$ cat src/rtl/clocking_delay_pkg.sv
// rtl/clocking_delay_pkg.sv - shared types and defaults for the delay config/response handshake
// Purpose: handshake bundle structs, responder state encoding, default timing constants.
// Ports: none (package).
package clocking_delay_pkg;

  localparam int DELAY_WIDTH_DFLT   = 9;
  localparam int VTC_CYCLES_DFLT    = 8;
  localparam int SETTLE_CYCLES_DFLT = 16;

  typedef struct packed {
    logic                        load;
    logic [DELAY_WIDTH_DFLT-1:0] value;
  } t_delay_config;

  typedef struct packed {
    logic                        load_ack;
    logic [DELAY_WIDTH_DFLT-1:0] value;
    logic                        sync_value;
  } t_delay_response;

  typedef enum logic [2:0] {
    ST_IDLE,
    ST_VTC_OFF,
    ST_LOAD,
    ST_SETTLE,
    ST_ACK,
    ST_WAIT_RELEASE
  } t_delay_responder_state;

  function automatic int max_int(input int a, input int b);
    return (a > b) ? a : b;
  endfunction

endpackage

$ cat src/rtl/sync_bit.sv
// rtl/sync_bit.sv - multi-flop synchroniser for a single asynchronous bit
// Purpose: shift an asynchronous input through STAGES flops into the clk domain.
// Ports: clk (in), reset_n (in, async active-low), d (in, async bit), q (out, synchronised bit).
module sync_bit #(
  parameter int STAGES = 3
) (
  input  logic clk,
  input  logic reset_n,
  input  logic d,
  output logic q
);

  (* ASYNC_REG = "TRUE" *) logic [STAGES-1:0] sync_q;
  logic [STAGES-1:0] sync_d;

  always_comb begin
    sync_d = {sync_q[STAGES-2:0], d};
  end

  always_ff @(posedge clk or negedge reset_n) begin
    if (!reset_n) begin
      sync_q <= '0;
    end else begin
      sync_q <= sync_d;
    end
  end

  assign q = sync_q[STAGES-1];

endmodule

$ cat src/rtl/delay_config_responder.sv
// rtl/delay_config_responder.sv - sequences tap loads into a variable delay element and acks them
// Purpose: on a load request, drop VT compensation, strobe the (clamped) tap into the delay element,
//   let it settle, restore VT compensation, pulse load_ack, then wait for the request to be released.
//   Also resynchronises the delayed data sample into the measurement clock domain.
// Ports:
//   clk, reset_n                    clock, async active-low reset
//   delay_config__load/__value      request level and requested tap
//   delay_response__load_ack        one-cycle ack pulse
//   delay_response__value           registered tap reported by the delay element
//   delay_response__sync_value      data_in after SYNC_STAGES flops
//   dly__load/__cntvalue/__en_vtc   controls to the delay element
//   dly__cntvalueout                tap reported by the delay element
//   data_in                         asynchronous delayed sample
module delay_config_responder
  import clocking_delay_pkg::*;
#(
  parameter int DELAY_WIDTH   = DELAY_WIDTH_DFLT,
  parameter int MAX_TAPS      = 511,
  parameter int VTC_CYCLES    = VTC_CYCLES_DFLT,
  parameter int SETTLE_CYCLES = SETTLE_CYCLES_DFLT,
  parameter int SYNC_STAGES   = 3
) (
  input  logic                   clk,
  input  logic                   reset_n,
  input  logic                   delay_config__load,
  input  logic [DELAY_WIDTH-1:0] delay_config__value,
  output logic                   delay_response__load_ack,
  output logic [DELAY_WIDTH-1:0] delay_response__value,
  output logic                   delay_response__sync_value,
  output logic                   dly__load,
  output logic [DELAY_WIDTH-1:0] dly__cntvalue,
  output logic                   dly__en_vtc,
  input  logic [DELAY_WIDTH-1:0] dly__cntvalueout,
  input  logic                   data_in
);

  localparam int CNT_MAX = max_int(VTC_CYCLES, SETTLE_CYCLES);
  localparam int CNT_W   = $clog2(CNT_MAX + 1);
  localparam logic [CNT_W-1:0]       VTC_LAST    = CNT_W'(VTC_CYCLES - 1);
  localparam logic [CNT_W-1:0]       SETTLE_LAST = CNT_W'(SETTLE_CYCLES - 1);
  localparam logic [DELAY_WIDTH-1:0] MAX_TAP_V   = DELAY_WIDTH'(MAX_TAPS);

  t_delay_responder_state state_q, state_d;
  logic [CNT_W-1:0]       cnt_q, cnt_d;
  logic [DELAY_WIDTH-1:0] cntvalue_q, cntvalue_d;
  logic [DELAY_WIDTH-1:0] value_q;
  logic                   en_vtc_q, en_vtc_d;
  logic                   dly_load_q, dly_load_d;
  logic                   load_ack_q, load_ack_d;
  logic [DELAY_WIDTH-1:0] clamped_value;

  assign clamped_value = (delay_config__value > MAX_TAP_V) ? MAX_TAP_V : delay_config__value;

  always_comb begin
    state_d    = state_q;
    cnt_d      = cnt_q;
    cntvalue_d = cntvalue_q;
    en_vtc_d   = en_vtc_q;
    dly_load_d = 1'b0;
    load_ack_d = 1'b0;
    case (state_q)
      ST_IDLE: begin
        en_vtc_d = 1'b1;
        cnt_d    = '0;
        if (delay_config__load) begin
          cntvalue_d = clamped_value;
          en_vtc_d   = 1'b0;
          state_d    = ST_VTC_OFF;
        end
      end
      ST_VTC_OFF: begin
        // The load strobe is registered so it is high exactly while in LOAD.
        if (cnt_q == VTC_LAST) begin
          cnt_d      = '0;
          dly_load_d = 1'b1;
          state_d    = ST_LOAD;
        end else begin
          cnt_d = cnt_q + CNT_W'(1);
        end
      end
      ST_LOAD: begin
        state_d = ST_SETTLE;
      end
      ST_SETTLE: begin
        if (cnt_q == SETTLE_LAST) begin
          cnt_d    = '0;
          en_vtc_d = 1'b1;
          state_d  = ST_ACK;
        end else begin
          cnt_d = cnt_q + CNT_W'(1);
        end
      end
      ST_ACK: begin
        load_ack_d = 1'b1;
        state_d    = ST_WAIT_RELEASE;
      end
      ST_WAIT_RELEASE: begin
        // Requiring a low cycle here keeps a held-high request from reloading.
        if (!delay_config__load) begin
          state_d = ST_IDLE;
        end
      end
      default: begin
        state_d = ST_IDLE;
      end
    endcase
  end

  always_ff @(posedge clk or negedge reset_n) begin
    if (!reset_n) begin
      state_q    <= ST_IDLE;
      cnt_q      <= '0;
      cntvalue_q <= '0;
      en_vtc_q   <= 1'b1;
      dly_load_q <= 1'b0;
      load_ack_q <= 1'b0;
      value_q    <= '0;
    end else begin
      state_q    <= state_d;
      cnt_q      <= cnt_d;
      cntvalue_q <= cntvalue_d;
      en_vtc_q   <= en_vtc_d;
      dly_load_q <= dly_load_d;
      load_ack_q <= load_ack_d;
      value_q    <= dly__cntvalueout;
    end
  end

  sync_bit #(
    .STAGES(SYNC_STAGES)
  ) u_sync_data (
    .clk    (clk),
    .reset_n(reset_n),
    .d      (data_in),
    .q      (delay_response__sync_value)
  );

  assign delay_response__load_ack = load_ack_q;
  assign delay_response__value    = value_q;
  assign dly__load                = dly_load_q;
  assign dly__cntvalue            = cntvalue_q;
  assign dly__en_vtc              = en_vtc_q;

endmodule
$ cat config.mk
export PLATFORM = ihp-sg13g2
export DESIGN_NAME = delay_config_responder
export DESIGN_NICKNAME = d
export VERILOG_FILES = /design/src/rtl/clocking_delay_pkg.sv /design/src/rtl/sync_bit.sv /design/src/rtl/delay_config_responder.sv
export SDC_FILE = /design/constraint.sdc
export NUM_CORES = 1
export LEC_CHECK = 0
export BUFFER_PORTS_ARGS = -buffer_cell sg13g2_buf_2
export CAP_MARGIN = 10
export CORE_ASPECT_RATIO = 0.8
export CORE_MARGIN = 25
export CORE_UTILIZATION = 47
export CTS_BUF_LIST = sg13g2_buf_8
export CTS_CLUSTER_SIZE = 8
export DETAILED_ROUTE_END_ITERATION = 16
export PLACE_DENSITY = 0.79
export SETUP_SLACK_MARGIN = 0.05
export SYNTH_ARGS = -nofsm -noshare
export SYNTH_HDL_FRONTEND = slang
export SYNTH_HIERARCHICAL = 1
export SYNTH_SLANG_ARGS = --single-unit
$ cat constraint.sdc
create_clock -name clk -period 0.9 [get_ports clk]
set_clock_uncertainty 0.1 [all_clocks]
set_input_delay 0 -clock clk [delete_from_list [all_inputs] [get_ports clk]]
set_output_delay 0 -clock clk [all_outputs]
set_load 0.03 [all_outputs]
==> metrics.txt, run 1 <==
Data required, critical path=0.85 ns; Max Cap Viol=0; hold crit path type=in -> reg; vias in the first global route=1189; die height=113 um; hold endpoint=state_q[2]; PD cells=1500 nW/um^2; setup slack, reg-to-reg=-0.03 ns; Synth Flop Type=dfrbpq_1; post-synthesis cell area=2300 sq um; Final Max Slew Viols=0; Clock Latency Late Sink=0.16 ns; Worst Setup SP=state_q[0]; commonest cells in the netlist=32 x dfrbpq_1, 11 x o21ai_1, 10 x mux2_1; CTS clk-pin slew, worst paths=0.02 ns; fin cells=193; Root Driver=buf_8; clock sink count=32; Clock Path Buffers=2; WP data arrival=0.87 ns; initial antenna violation count=0; xor and xnor area share after synthesis=0%; ratio of cells with drive above 1 in the final layout=38.9%; Worst Max-Slew Pin Slew=0.228 ns; Tapcells=0; synth top area cells=dfrbpq_1 68%, mux2_1 7.9%, o21ai_1 4.3%; post-synth top area cell=dfrbpq_1; post-synth top area share=68.1%; fin nets=217; Final Hold Vio Count=0; top-count cell post-synth=dfrbpq_1; DRT antenna net count=0; status=complete, but fails checks; clock buffer count from CTS=9; IO buf count=43; GRT Resource Usage Total=5.30%; Max Freq=1080 MHz; RSZ-0062 raised after global routing=yes; finished layout cell area=3450 sq um; crit start category=flip-flop; fin crit period=0.928 ns; post-synthesis sequential area ratio=68.1%; first-pass GRT wire length=8080 um; area grow syn2layout=50.0%; largest net degree at the start of global routing=9; CTS tree=done; Detail Placement HPWL=3750 um; drt first-iter violations=83; Congestion Overflow GR=0; die width=128 um; starting density of the core=49.0%; CP endpoint kind=flip-flop; placed cells=159; Reg-to-Reg End=dly__load; routed vias/inst=5.84; Tcrit/Tclk final=103%; core footprint=4700 sq um; failing checks=setup timing; worst setup margin=-0.0283 ns; Yosys reg bits=32; Vias=1127; post-synthesis compound-gate area fraction=5.28%; Cells after Synth=98; Hold Crit Depth=4; library cells used by synthesis=24; htree depth=3; DIE AREA=14400 sq um; DR pass1 iterations=4; final setup vio count=2; drt total wl=5340 um; maximum VDD drop=0.00934 V; Ys Warns=4; Placed Area=2820 sq um; setup TNS=-0.0510 ns; # DRC=0; Synthesized Nets=120; worst-path fanout max=5; synthesized area per cell=23.5 sq um; Worst slew margin=90.9%; Setup CP Type=reg -> reg; gpl congestion=0.544; hold path start=delay_config__load; I/O pin count=44; post-synthesis mux area share=7.88%; main combinational cell family by area after synthesis=simple AND/OR/NAND/NOR gates; R2R depth=4; Pleak=114 nW; max-fanout violation count=0; Avg WL per Cell=27.6 um; diode count=0; synthesized-area fraction occupied by and/or/nand/nor cells=15.4%; Rows=16; Critical R2R Launch=state_q[0]
-- through the flow --
step                      utilization, %  hold slack [ns]  total power [mW]  worst slack [ns]
after floorplan                        -          -0.0678              3.39           -0.0501
after global placement              60.0         -0.00803              3.81           -0.0124
after detailed placement            60.0         -0.00834              3.86           -0.0414
after CTS                           72.3           0.0383              5.10            0.0121
after global routing                73.4           0.0619              5.41            -0.107
final                               73.4           0.0519              5.18           -0.0283
-- cell usage in the layout (no fill, tap or decap), types with 2 or more instances in the layout --
cell           instances
dfrbpq_2               6
nand2b_1               2
dfrbpq_1              26
mux2_1                10
o21ai_1               11
buf_2                 49
inv_1                  5
buf_1                 17
dlygate4sd3_1         20
nand3_1                3
or2_1                  3
nor4_2                 2
nor2b_2                3
nor2b_1                2
nand2_1                2
nand4_1                5
nor2_1                 2
nor3_1                 2
buf_8                 11
nand3b_1               2
-- worst max-delay path: stages, from the launching register on --
cell and delay (ns):
dfrbpq_2 0.21, nand4_1 0.12, buf_2 0.12, nor4_2 0.16, buf_1 0.11
-- kinds of logic after synthesis --
kind of cell / count (synthesis)
AOI/OAI and AO/OA: 13
buffers and inverters: 9
DFF: 32
muxes: 10
and+or+nand+nor: 34
-- final cells by class --
type | instances | area [sq um]
flip-flops and latches | 32 | 1580
fillers | 182 | 1250
repair buffers | 89 | 956
multi-input cells | 57 | 671
clock buffers | 9 | 212
inverters | 6 | 34.5
-- worst max-delay path by stage --
stage | end | slack, ns | depth (start not counted)
2_1_floorplan | state_q[2] | -0.05 | 4
3_3_place_gp | cnt_q[3] | -0.01 | 4
3_5_place_dp | cnt_q[3] | -0.04 | 4
4_1_cts | state_q[2] | 0.01 | 4
5_1_grt | state_q[0] | -0.11 | 4
6_report | dly__load | -0.03 | 4
-- where the power goes --
part | switching [mW] | internal (mW)
registers | 0.184 | 2.48
clock network | 0.362 | 0.731
logic | 0.728 | 0.691
-- per-layer routing --
metal   track usage [%]  wire, um  vias up
Metal5                0         0        -
Metal1                -         -      562
Metal4                0       265        0
Metal3             8.07      2190       54
Metal2             13.7      2880      511
-- repair_timing --
item | 4_1_cts | 5_1_grt
endpoints found under the setup margin | 19 | 17
resized for setup | 10 | 4
hold endpoints to repair | 23 | 0
hold buffers | 20 | 0
setup buffers | 1 | 4
pin swaps | 3 | 7
-- state kept, by name, indices dropped and copies added (netlist names) --
name / count
dly__load: 1
u_sync_data/sync_q: 3
delay_response__load_ack: 1
dly__cntvalue: 9
dly__en_vtc: 1
cnt_q: 5
delay_response__value: 9
state_q: 3
Power figures use the tool's default switching activity.
==> inputs of run 2 (changes only) <==
--- a/config.mk
+++ b/config.mk
@@ -9,13 +9,11 @@
 export CAP_MARGIN = 10
 export CORE_ASPECT_RATIO = 0.8
 export CORE_MARGIN = 25
-export CORE_UTILIZATION = 47
+export CORE_UTILIZATION = 30
 export CTS_BUF_LIST = sg13g2_buf_8
 export CTS_CLUSTER_SIZE = 8
 export DETAILED_ROUTE_END_ITERATION = 16
-export PLACE_DENSITY = 0.79
 export SETUP_SLACK_MARGIN = 0.05
 export SYNTH_ARGS = -nofsm -noshare
 export SYNTH_HDL_FRONTEND = slang
-export SYNTH_HIERARCHICAL = 1
 export SYNTH_SLANG_ARGS = --single-unit
==> metrics.txt, run 2 <==
status=complete, but fails checks; failing checks=setup timing; Final Hold Vio Count=0 (unchanged); pre-CTS WS=-0.0111 ns (+0.0304 ns); I/O pin count=44 (unchanged); top-count cell post-synth=dfrbpq_1; CP bufs+invs=0 (-2); maximum VDD drop=0.0160 V (+71%); Final Max Slew Viols=0 (unchanged); Clock Latency Late Sink=0.17 ns (about the same); post-synthesis cell area=2300 sq um (about the same); Synthesized Nets=116 (-3.3%); post-synthesis sequential area ratio=68.0% (about the same); Pleak=274 nW (+140%); fin nets=213 (-1.8%); ratio of cells with drive above 1 in the final layout=38.8% (-0.085 points); Synth Flop Type=dfrbpq_1; CP endpoint kind=flip-flop; library cells used by synthesis=23 (-4.2%); worst setup margin=-0.0300 ns (-0.00171 ns); Slowest cell on crit path=dfrbpq_2; Worst Max-Slew Pin Slew=0.171 ns (-0.0577 ns); hold crit path type=in -> reg; main combinational cell family by area after synthesis=simple AND/OR/NAND/NOR gates; post-synth top area share=68.0% (about the same); IO buf count=43 (unchanged); post-synthesis mux area share=9.45% (+1.6 points); vias in the first global route=1145 (-3.7%); largest net degree at the start of global routing=9 (unchanged); Placed Area=2750 sq um (-2.6%); max incr delay on CP=0.20 ns (about the same); final setup vio count=2 (unchanged); synth top area cells=dfrbpq_1 68%, mux2_1 9.4%, buf_8 2.0%; DR pass1 iterations=4 (unchanged); max-fanout violation count=0 (unchanged); worst-path fanout max=4 (-1); Ys Warns=1 (-3); CTS clk-pin slew, worst paths=0.03 ns (about the same); GRT Resource Usage Total=4.00% (-1.3 points); Tcrit/Tclk final=103% (+0.19 points); synthesized area per cell=24.5 sq um (+4.3%); DIE AREA=19000 sq um (+32%); initial antenna violation count=0 (unchanged); Max Cap Viol=0 (unchanged); Detail Placement HPWL=3480 um (-7.2%); Tapcells=0 (unchanged); WP data arrival=0.88 ns (about the same); drt total wl=5340 um (about the same); Yosys reg bits=32 (unchanged); Clock Path Buffers=2 (unchanged); DRT antenna net count=0 (unchanged); core footprint=7370 sq um (+57%); drt first-iter violations=83 (unchanged); Vias=1082 (-4.0%); area grow syn2layout=52.1%; xor and xnor area share after synthesis=0% (unchanged); # DRC=0 (unchanged); Congestion Overflow GR=0 (unchanged); diode count=0 (unchanged); commonest cells in the netlist=32 x dfrbpq_1, 12 x mux2_1, 6 x inv_1; synthesized-area fraction occupied by and/or/nand/nor cells=12.2% (-3.2 points); most frequent cells in the layout=48 x buf_2, 26 x dfrbpq_1, 20 x dlygate4sd3_1; clock buffer count from CTS=9 (unchanged); Max Freq=1080 MHz (-0.18%); post-synth top area cell=dfrbpq_1; Setup CP Type=reg -> reg; Top delay family on crit path=simple AND/OR/NAND/NOR gates; Worst slew margin=93.2% (+2.3 points); commonest non-fill, non-tap cell in the layout=buf_2; RSZ-0062 raised after global routing=yes; starting density of the core=31.3% (-18 points); Pwr Total=5.32 mW (+2.8%); gpl congestion=0.568 (+4.3%); clock sink count=32 (unchanged); Avg WL per Cell=27.2 um (-1.5%); Root Driver=buf_8; routed vias/inst=5.52 (-5.5%); Rows=20 (+4); die width=148 um (+15%); fin crit period=0.930 ns (+0.00171 ns); final core utilization=47.6% (-26 points); first-pass GRT wire length=8060 um (-0.17%); placed cells=147 (-7.5%); Cells after Synth=94 (-4.1%); finished layout cell area=3510 sq um (+1.5%); worst path cell trace=nand2_2 > nor3_2 > and4_1 > a21o_1; post-synthesis compound-gate area fraction=5.58% (+0.30 points); CTS tree=done; Data required, critical path=0.85 ns (about the same); crit start category=flip-flop; die height=128 um (+14%); fin cells=196 (+1.6%); PD cells=1520 nW/um^2 (+1.3%); htree depth=3 (unchanged)
run 2: cell families after synthesis:
kind of cell / after synthesis
flip-flops: 32
AND/OR/NAND/NOR: 28
AO/OA/AOI/OAI: 12
multiplexers: 12
buffers and inverters: 10
run 2: area by class of cell:
cell class                      instances  area (sq um)
Sequential cell                        32          1580
Clock inverter                          7          38.1
Clock buffer                            9           212
Multi-Input combinational cell         52           640
Timing Repair Buffer                   90          1000
Fill cell                             406          3860
Inverter                                6          32.7
run 2: where the power goes:
group	switching (mW)	internal (mW)
logic	0.716	0.774
registers	0.193	2.46
clock network	0.423	0.756
total	1.33	3.99
run 2: final timing paths:
kind / endpoint / slack [ns] / from / cells past startpoint
min in group asynchronous: dly__cntvalue[4] / 0.34 / reset_n / 2
min reg2reg: u_sync_data.sync_q[2] / 0.09 / u_sync_data.sync_q[1] / 0
max: state_q[2] / -0.03 / cnt_q[0] / 4
max reg2reg: state_q[2] / -0.03 / cnt_q[0] / 4
min: dly__en_vtc / 0.02 / delay_config__load / 4
max in group asynchronous: delay_response__value[4] / 0.12 / reset_n / 3
run 2: worst register-to-register path: cells and delay by family, from the launching register on:
family,cells,stage delay (ns)
DFF,1,0.20
and+or+nand+nor,3,0.42
AOI/OAI and AO/OA,1,0.09
run 2: per-layer routing:
metal / up-vias / GRT usage [%] / wire length, um
Metal1: 550 / - / -
Metal2: 503 / 9.77 / 2720
Metal3: 29 / 6.62 / 2500
Metal4: 0 / 0 / 120
Metal5: - / 0 / 0
run 2: timing repair:
item                                   CTS  global route
setup endpoints to repair               17            27
pin swaps                                6            10
endpoints found under the hold margin   23             0
gates cloned                             0             0
gates resized for setup                 11             6
setup buffers                            8             5
hold buffers                            20             0
run 2: through the flow:
step / setup TNS (ns) / hold slack [ns]
3_3_place_gp: 0 / -0.00856
6_report: -0.0355 / 0.0202
2_1_floorplan: 0 / -0.0678
4_1_cts: 0 / 0.0102
3_5_place_dp: -0.0257 / -0.00876
5_1_grt: -0.205 / 0.0287
